$ cat src/rtl/sa_tile_scheduler_pkg.sv
// Shared types and limits for the systolic-array tile scheduler.
package sa_tile_scheduler_pkg;

    typedef enum logic [2:0] {
        S_IDLE,
        S_START,
        S_FEED,
        S_DRAIN,
        S_WB,
        S_NEXT
    } sched_state_t;

    localparam int SA_MAX_K = 128;
    localparam int SA_K_W   = 8;
    localparam int SA_IDX_W = 3;
    localparam int SA_CNT_W = 4;

    localparam logic [SA_CNT_W-1:0] SA_TILE_MAX = 4'd8;

endpackage

$ cat src/rtl/sa_tile_counter.sv
// Row/column tile index walker: column advances first, wraps into the next row.
module sa_tile_counter
    import sa_tile_scheduler_pkg::*;
(
    input  logic                I_CLK,
    input  logic                I_RST,
    input  logic                I_CLR,
    input  logic                I_ADV,
    input  logic [SA_CNT_W-1:0] I_RT,
    input  logic [SA_CNT_W-1:0] I_CT,
    output logic [SA_IDX_W-1:0] O_ROW,
    output logic [SA_IDX_W-1:0] O_COL,
    output logic                O_LAST
);

    logic col_wrap;

    assign col_wrap = ({1'b0, O_COL} == (I_CT - 4'd1));
    assign O_LAST   = col_wrap && ({1'b0, O_ROW} == (I_RT - 4'd1));

    always_ff @(posedge I_CLK) begin
        if (I_RST || I_CLR) begin
            O_ROW <= '0;
            O_COL <= '0;
        end else if (I_ADV && !O_LAST) begin
            if (col_wrap) begin
                O_COL <= '0;
                O_ROW <= O_ROW + 3'd1;
            end else begin
                O_COL <= O_COL + 3'd1;
            end
        end
    end

endmodule

$ cat src/rtl/sa_tile_scheduler.sv
// Job-level sequencer for a systolic array: walks RT x CT output tiles,
// streaming K operands, draining the array and handing off each result.
module sa_tile_scheduler
    import sa_tile_scheduler_pkg::*;
#(
    parameter int X_R       = 16,
    parameter int W_C       = 16,
    parameter int MAX_K     = SA_MAX_K,
    parameter int DRAIN_CYC = X_R + W_C - 1
) (
    input  logic                I_CLK,
    input  logic                I_RST,
    input  logic                I_CFG_VALID,
    output logic                O_CFG_READY,
    input  logic [SA_K_W-1:0]   I_CFG_K,
    input  logic [SA_CNT_W-1:0] I_CFG_RT,
    input  logic [SA_CNT_W-1:0] I_CFG_CT,
    input  logic                I_STALL,
    input  logic                I_ABORT,
    output logic                O_MGR_START,
    output logic                O_PE_SHIFT,
    output logic [SA_K_W-1:0]   O_M_DIM,
    input  logic                I_MGR_OVER,
    output logic [SA_IDX_W-1:0] O_ROW_TILE,
    output logic [SA_IDX_W-1:0] O_COL_TILE,
    output logic                O_RES_VALID,
    input  logic                I_RES_READY,
    output logic                O_DONE,
    output logic                O_ERR
);

    localparam int                 DRN_W      = $clog2(DRAIN_CYC + 1);
    localparam logic [DRN_W-1:0]   DRAIN_LAST = DRN_W'(DRAIN_CYC - 1);
    localparam logic [SA_K_W:0]    MAX_K_V    = (SA_K_W + 1)'(MAX_K);

    sched_state_t          state, state_nxt;
    logic [SA_K_W-1:0]     k_lat;
    logic [SA_CNT_W-1:0]   rt_lat, ct_lat;
    logic [SA_K_W-1:0]     shift_cnt;
    logic [DRN_W-1:0]      drain_cnt;
    logic                  mgr_over_p0;
    logic                  cfg_legal, wdog_hit, last_tile;
    logic                  accept, reject, wdog, tile_adv;

    assign cfg_legal = (I_CFG_K != '0) && ({1'b0, I_CFG_K} <= MAX_K_V)
                    && (I_CFG_RT != '0) && (I_CFG_RT <= SA_TILE_MAX)
                    && (I_CFG_CT != '0) && (I_CFG_CT <= SA_TILE_MAX);

    // Watchdog trips once K+2 shifts have gone out without the manager reporting completion.
    assign wdog_hit = ({1'b0, shift_cnt} == ({1'b0, k_lat} + 9'd2));
    assign O_M_DIM  = k_lat;

    sa_tile_counter u_tile_counter (
        .I_CLK  (I_CLK),
        .I_RST  (I_RST),
        .I_CLR  (accept),
        .I_ADV  (tile_adv),
        .I_RT   (rt_lat),
        .I_CT   (ct_lat),
        .O_ROW  (O_ROW_TILE),
        .O_COL  (O_COL_TILE),
        .O_LAST (last_tile)
    );

    always_comb begin
        state_nxt   = state;
        O_CFG_READY = 1'b0;
        O_MGR_START = 1'b0;
        O_PE_SHIFT  = 1'b0;
        O_RES_VALID = 1'b0;
        O_DONE      = 1'b0;
        accept      = 1'b0;
        reject      = 1'b0;
        wdog        = 1'b0;
        tile_adv    = 1'b0;
        case (state)
            S_IDLE: begin
                O_CFG_READY = 1'b1;
                if (I_CFG_VALID) begin
                    if (cfg_legal) begin
                        accept    = 1'b1;
                        state_nxt = S_START;
                    end else begin
                        reject = 1'b1;
                    end
                end
            end
            S_START: begin
                O_MGR_START = 1'b1;
                state_nxt   = S_FEED;
            end
            S_FEED: begin
                if (mgr_over_p0) begin
                    O_PE_SHIFT = !I_STALL;
                    state_nxt  = S_DRAIN;
                end else if (wdog_hit) begin
                    wdog      = 1'b1;
                    state_nxt = S_DRAIN;
                end else begin
                    O_PE_SHIFT = !I_STALL;
                end
            end
            S_DRAIN: begin
                O_PE_SHIFT = !I_STALL;
                if (!I_STALL && (drain_cnt == DRAIN_LAST))
                    state_nxt = S_WB;
            end
            S_WB: begin
                O_RES_VALID = 1'b1;
                if (I_RES_READY)
                    state_nxt = S_NEXT;
            end
            S_NEXT: begin
                if (last_tile) begin
                    O_DONE    = 1'b1;
                    state_nxt = S_IDLE;
                end else begin
                    tile_adv  = 1'b1;
                    state_nxt = S_START;
                end
            end
            default: state_nxt = S_IDLE;
        endcase
        // Abort cuts streaming and result hand-off in the same cycle it is seen.
        if ((state != S_IDLE) && I_ABORT) begin
            state_nxt   = S_IDLE;
            O_PE_SHIFT  = 1'b0;
            O_RES_VALID = 1'b0;
            O_DONE      = 1'b0;
            tile_adv    = 1'b0;
            wdog        = 1'b0;
        end
    end

    always_ff @(posedge I_CLK) begin
        if (I_RST) begin
            state       <= S_IDLE;
            k_lat       <= '0;
            rt_lat      <= '0;
            ct_lat      <= '0;
            shift_cnt   <= '0;
            drain_cnt   <= '0;
            mgr_over_p0 <= 1'b0;
            O_ERR       <= 1'b0;
        end else begin
            state       <= state_nxt;
            // Completion flag only counts while feeding, so a stale level from the previous tile is ignored.
            mgr_over_p0 <= (state == S_FEED) && I_MGR_OVER;
            if (accept) begin
                k_lat  <= I_CFG_K;
                rt_lat <= I_CFG_RT;
                ct_lat <= I_CFG_CT;
                O_ERR  <= 1'b0;
            end else if (reject || wdog) begin
                O_ERR  <= 1'b1;
            end
            if (state == S_START)
                shift_cnt <= '0;
            else if ((state == S_FEED) && O_PE_SHIFT)
                shift_cnt <= shift_cnt + 8'd1;
            if (state != S_DRAIN)
                drain_cnt <= '0;
            else if (O_PE_SHIFT)
                drain_cnt <= drain_cnt + 1'b1;
        end
    end

endmodule
$ cat config.mk
export PLATFORM = ihp-sg13g2
export DESIGN_NAME = sa_tile_scheduler
export DESIGN_NICKNAME = d
export VERILOG_FILES = /design/src/rtl/sa_tile_scheduler_pkg.sv /design/src/rtl/sa_tile_counter.sv /design/src/rtl/sa_tile_scheduler.sv
export SDC_FILE = /design/constraint.sdc
export NUM_CORES = 1
export LEC_CHECK = 0
export ABC_AREA = 1
export BUFFER_PORTS_ARGS = -buffer_cell sg13g2_buf_2
export CAP_MARGIN = 20
export CORE_MARGIN = 20
export CORE_UTILIZATION = 30
export DETAILED_ROUTE_END_ITERATION = 8
export PLACE_DENSITY = 0.46
export REMOVE_ABC_BUFFERS = 1
export SETUP_SLACK_MARGIN = 0.15
export SYNTH_ARGS = -nofsm -noshare
export SYNTH_HDL_FRONTEND = slang
export SYNTH_HIERARCHICAL = 1
export SYNTH_SLANG_ARGS = --single-unit
$ cat constraint.sdc
create_clock -name I_CLK -period 1.8 [get_ports I_CLK]
set_input_delay 0.36 -clock I_CLK [delete_from_list [all_inputs] [get_ports I_CLK]]
set_output_delay 0.36 -clock I_CLK [all_outputs]
set_load 0.02 [all_outputs]
==> results.yml, run 1 <==
run_status:
  outcome: "complete, no violations"
yosys:
  synth_top_area_share_pct: 42.2
  synth_cell_types: 28
  synth.yosys.seq_area_share_pct: 42.2
  ffs_latches_synth: 40
  yosys_top_cell_by_area: "dfrbpq_1"
  syn-mean-instance-area_um2: 13.3
  yosysMostFrequentCell: "nand2_1"
  synth_flop_type: "dfrbpq_1"
  synth-warning-count: 4
  post_synth_instance_area_um2: 4640
  synthCells: 349
  yosys-top-cells-area: "dfrbpq_1 (42%), nand2_1 (10%), nor2_1 (6.6%)"
  synth_common_cells: "nand2_1 (64), inv_1 (43), nor2_1 (42)"
die:
  n_tap_cell: 0
  core.rowCount: 32
  fp.dieH_um: 164
  start_util_pct: 31.0
  design.portCount: 43
  area_of_the_placeable_core_um2: 15000
  fp.dieArea_um2: 27000
  fp.dieW_um: 164
sta:
  fmax_mhz: 567
  number_of_max_fanout_violations_in_the_final_report: 0
  max_slew_margin_pct: 89.3
  report.final.setup_viol: 0
  finalCritPeriodShare_pct: 97.9
  unrepaired_setup_endpoints_after_global_routing: "yes"
  hold_slack_ns: 0.288
  hold_viol: 0
  period_needed_ns: 1.76
  drv_slew: 0
  timing.setup.tns_ns: 0
  postLayoutSetupSlackWorst_ns: 0.0371
  clock-skew-final_ns: 0.00765
  tightest_slew_ns: 0.269
power_and_ir_drop:
  comb_power_share_pct: 17.9
  report.power.total_mw: 2.08
  p_sw_mw: 0.479
  switching_share_pct: 23.1
  power.sequential.fraction_pct: 63.2
  p_clk_share_pct: 18.9
  p_int_mw: 1.60
  worst_ir_drop_vdd_uv: 9440
  p_leak_nw: 596
  cellPowerDensity_nw_per_um2: 372
global_routing:
  antenna_found_initial: 0
  first_global_vias: 2331
  grt.total_usage_pct: 4.86
  grt_max_degree: 9
  grt.overflow.total: 0
  grt_pass1_wl_um: 14500
final_layout:
  antenna_cells: 0
  layout-area-overhead-vs-synth_pct: 20.4
  fillers: 1022
  finalNetCount: 483
  layout-drive-gt1-share_pct: 19.2
detailed_routing:
  remaining_drc_errors: 0
  drt_wl_total_um: 9120
  drt_first_pass_iters: 4
  detailedRoute.firstIterationViolations: 113
  detail-route-antenna-nets: 0
  detailed_route_via_count: 2297
  detail_route.wl_per_cell_um: 19.9
  post_drt_via_cell_ratio: 5.02
clock_network:
  cts_tree: "built"
  cts_inserted_buffers: 9
  htree_levels: 3
  cts.sinks: 40
  clkTransAtPathRegs_ns: 0.04
  clock-root-buffer: "buf_4"
  clkLatencyLatePin_ns: 0.23
  cts.path.max_buffers: 2
critical_path:
  timing.critical_path.to_type: "output pin"
  data_arrival_at_the_endpoint_of_the_critical_path_ns: 1.40
  max_fanout_on_critical_path: 7
  critPathRequiredTime_ns: 1.44
  start_kind: "flip-flop"
  startpoint_to_endpoint_class_of_the_critical_path: "reg -> out"
flow_run:
  maxCapViolations: 0
placed_design:
  pre_cts_slack_ns: 0.142
  dpl.hpwl_um: 7420
  routabilityCongestion: 0.470
  port_buffers: 42
worst_hold_path:
  path_type_of_the_worst_min_delay_path: "in -> reg"
-- worst max-delay path: stages, from the launching register on --
cell and delay [ns]:
dfrbpq_2 0.21, nand2_2 0.08, nor2_2 0.09, nand3_1 0.12
nand2_1 0.06, nand2_1 0.07, xnor2_1 0.10, nand4_1 0.13
nand2_1 0.06, nand2_2 0.05, nand2_2 0.07, inv_8 0.04
buf_2 0.09
-- metrics by stage --
stage,std cells,area (um2),utilization [%]
global placement,439,5360,35.8
CTS,453,5550,37.0
floorplan,383,4870,-
finish,458,5590,37.3
global route,458,5590,37.3
detailed placement,439,5360,35.8
-- sequential cells by signal, indices dropped and copies added, names as in the netlist --
signal                flops
u_tile_counter/O_COL      3
O_ERR                     1
O_M_DIM                   8
drain_cnt                 5
mgr_over_p0               1
rt_lat                    4
shift_cnt                 8
state                     3
ct_lat                    4
u_tile_counter/O_ROW      3
-- cell usage in the layout, fill, tap and decap left out, types with 19 or more instances in the layout --
master	count
tiehi	40
xnor2_1	19
nor2_1	41
buf_1	20
a21oi_1	28
nand3_1	21
dfrbpq_1	32
nand2_1	63
inv_1	41
o21ai_1	20
buf_2	46
-- kinds of logic (layout without fill, tap and decap cells) --
group,after synthesis,count (layout),synth area share (%)
flops,40,40,42.2
other cells,2,40,0.313
simple gates,183,183,33.3
buf+inv,50,121,6.72
xor+xnor,23,23,7.19
compound gates,51,51,10.2
-- routing by layer --
metal | wire (um) | track usage [%] | up-vias
Metal5 | 0 | 0 | -
Metal4 | 41 | 0 | 0
Metal3 | 3700 | 7.26 | 17
Metal2 | 5370 | 12.8 | 945
Metal1 | - | - | 1335
-- final timing paths --
check | start | to | slack (ns) | cells after the start
setup reg to reg | O_M_DIM[1] | drain_cnt[3] | 0.21 | 14
setup / recovery | O_M_DIM[1] | O_PE_SHIFT | 0.04 | 12
hold reg to reg | drain_cnt[4] | drain_cnt[4] | 0.31 | 2
hold / removal | I_MGR_OVER | mgr_over_p0 | 0.29 | 2
-- area by class of cell --
class / instances / area [um2] / share of cell area [%]
clock buffers: 9 / 131 / 2.34
inverters: 46 / 270 / 4.84
multi-input cells: 257 / 2360 / 42.3
flip-flops and latches: 40 / 1970 / 35.3
tie cells: 40 / 290 / 5.19
repair buffers: 66 / 562 / 10.1
-- timing repair --
item	CTS	global route
pin swaps	1	3
resized for setup	11	2
gates cloned	0	0
setup buffers	5	5
endpoints found under the setup margin	2	11
hold buffers	0	0
-- power groups by stage --
| stage | sequential [mW] | clock (mW) | combinational, mW |
|---|---|---|---|
| global route | 1.32 | 0.458 | 0.420 |
| CTS | 1.31 | 0.422 | 0.370 |
| floorplan | 1.33 | 0 | 0.235 |
| finish | 1.31 | 0.393 | 0.372 |
| detailed placement | 1.33 | 0 | 0.366 |
| global placement | 1.33 | 0 | 0.366 |
Power figures use the tool's default switching activity.
==> run 2, diff against run 1 <==
--- a/config.mk
+++ b/config.mk
@@ -12,7 +12,6 @@
 export CORE_UTILIZATION = 30
 export DETAILED_ROUTE_END_ITERATION = 8
 export PLACE_DENSITY = 0.46
-export REMOVE_ABC_BUFFERS = 1
 export SETUP_SLACK_MARGIN = 0.15
 export SYNTH_ARGS = -nofsm -noshare
 export SYNTH_HDL_FRONTEND = slang
==> run 2 against run 1 <==
  * The run now ends with setup timing unresolved
  * Routed wire length increased by 5.6%
  * Utilization grew 2.1 points
  * Sequential power barely moved
  * Worst setup slack worse by 0.10 ns
  * Cell count is 3.9% higher
  * First-iteration DRC count increased by 8.8%
  * Largest power group unchanged
==> results.yml, run 2 (synthesis results as in run 1) <==
sta:
  postLayoutSetupSlackWorst_ns: -0.0643
  drv_slew: 0
  unrepaired_setup_endpoints_after_global_routing: "yes"
  period_needed_ns: 1.86
  max_slew_margin_pct: 88.5
  clock-skew-final_ns: 0.00510
  finalCritPeriodShare_pct: 104
  report.final.setup_viol: 4
  fmax_mhz: 536
  timing.setup.tns_ns: -0.148
  tightest_slew_ns: 0.288
  number_of_max_fanout_violations_in_the_final_report: 0
  hold_viol: 0
critical_path:
  critPathRequiredTime_ns: 1.91
  reg2reg_slack_ns: -0.06
  launching_point_of_the_worst_reg2reg_path: "O_M_DIM[1]"
  start_kind: "flip-flop"
  max_fanout_on_critical_path: 3
  startpoint_to_endpoint_class_of_the_critical_path: "reg -> reg"
  timing.critical_path.to_type: "flip-flop"
  data_arrival_at_the_endpoint_of_the_critical_path_ns: 1.97
  r2r.worst_path.cells: 19
  r2r-end: "state[2]"
detailed_routing:
  detail_route.wl_per_cell_um: 20.2
  detail-route-antenna-nets: 0
  detailed_route_via_count: 2482
  drt_wl_total_um: 9640
  post_drt_via_cell_ratio: 5.21
  detailedRoute.firstIterationViolations: 123
  drt_first_pass_iters: 4
  remaining_drc_errors: 0
power_and_ir_drop:
  p_leak_nw: 577
  report.power.total_mw: 2.15
  worst_ir_drop_vdd_uv: 6820
  cellPowerDensity_nw_per_um2: 364
placed_design:
  dpl.hpwl_um: 7680
  port_buffers: 42
  dpl_cell_area_um2: 5380
  pre_cts_slack_ns: 0.130
  routabilityCongestion: 0.472
die:
  core.rowCount: 32
  area_of_the_placeable_core_um2: 15000
  n_tap_cell: 0
  fp.dieW_um: 164
  fp.dieArea_um2: 27000
  design.portCount: 43
  fp.dieH_um: 164
  start_util_pct: 31.0
clock_network:
  cts_tree: "built"
  clkTransAtPathRegs_ns: 0.04
  clkLatencyLatePin_ns: 0.23
  htree_levels: 3
  cts.sinks: 40
  cts.path.max_buffers: 2
  cts_inserted_buffers: 9
  clock-root-buffer: "buf_4"
worst_hold_path:
  path_type_of_the_worst_min_delay_path: "in -> reg"
  min_delay_worst_endpoint: "mgr_over_p0"
  timing.hold.worst_path_depth: 2
  timing.hold.worst.start: "I_MGR_OVER"
global_routing:
  grt_max_degree: 9
  first_global_vias: 2503
  grt.total_usage_pct: 5.07
  grt.overflow.total: 0
  antenna_found_initial: 0
  grt_pass1_wl_um: 15300
run_status:
  failing_checks: "setup timing"
  outcome: "finished, violations left"
final_layout:
  finalNetCount: 501
  layout-area-overhead-vs-synth_pct: 27.1
  layout.cells.most_common: "nand2_1"
  final_cell_area_um2: 5900
  mostFrequentLayoutCells: "nand2_1 (58), buf_2 (47), inv_1 (41)"
  layout-drive-gt1-share_pct: 23.9
  antenna_cells: 0
flow_run:
  maxCapViolations: 0
[run 2: changes by cell type in the layout (fill, tap and decap cells not counted), sizes merged]
cell	previous run	this run
buf	75	93
[run 2: report_power, final]
part | switching, mW | internal (mW) | total (mW)
sequential | 0.0361 | 1.28 | 1.32
clock | 0.201 | 0.183 | 0.385
combinational | 0.263 | 0.183 | 0.447
total | 0.501 | 1.65 | 2.15
[run 2: final cells by class]
| cell class | count | area (um2) |
|---|---|---|
| clock buffer | 9 | 131 |
| fill | 1024 | 9080 |
| inverter | 46 | 270 |
| multi-input combinational | 257 | 2430 |
| sequential | 40 | 1980 |
| tie | 40 | 290 |
| timing repair buffer | 84 | 798 |
[run 2: worst max path at each step]
stage                          start           end  slack [ns]  cells past startpoint
after global routing      O_M_DIM[1]      state[2]       -0.24                     19
final                     O_M_DIM[1]      state[2]       -0.06                     19
after CTS                 O_M_DIM[1]    O_PE_SHIFT       -0.04                     14
after floorplan           O_M_DIM[1]    O_PE_SHIFT        0.25                     12
after detailed placement  I_CFG_K[0]     ct_lat[0]        0.13                     10
after global placement    O_M_DIM[4]  shift_cnt[0]        0.17                     13
[run 2: what timing repair did]
action | CTS | global route
gates resized for setup | 20 | 27
pin swaps | 9 | 18
setup buffers | 15 | 10
endpoints found under the setup margin | 2 | 19
hold buffers | 0 | 0
[run 2: per-layer routing]
metal,routed length [um],GRT usage (%),up-vias
Metal1,-,-,1378
Metal4,142,0,0
Metal5,0,0,-
Metal2,5380,12.7,1075
Metal3,4120,8.10,29
[run 2: metrics by stage]
step	hold WS [ns]	std cells	util, %
floorplan	0.272	387	-
global placement	0.287	442	35.9
detailed placement	0.293	442	35.9
CTS	0.283	466	38.0
global route	0.273	476	39.4
finish	0.298	476	39.4
[run 2: worst max-delay path: stages (launching register included)]
cell and delay, ns:
dfrbpq_2 0.20, nand2_2 0.08, nor2_2 0.09, nand3_1 0.16, nand3_1 0.08, nand3_1 0.11
nor2_2 0.07, buf_1 0.08, buf_1 0.06, buf_1 0.06, buf_1 0.06, buf_1 0.06
buf_1 0.06, buf_1 0.06, and3_1 0.12, nand3b_1 0.10, nand2_1 0.08, nor2_2 0.11
nor2_2 0.05, nor2_2 0.05
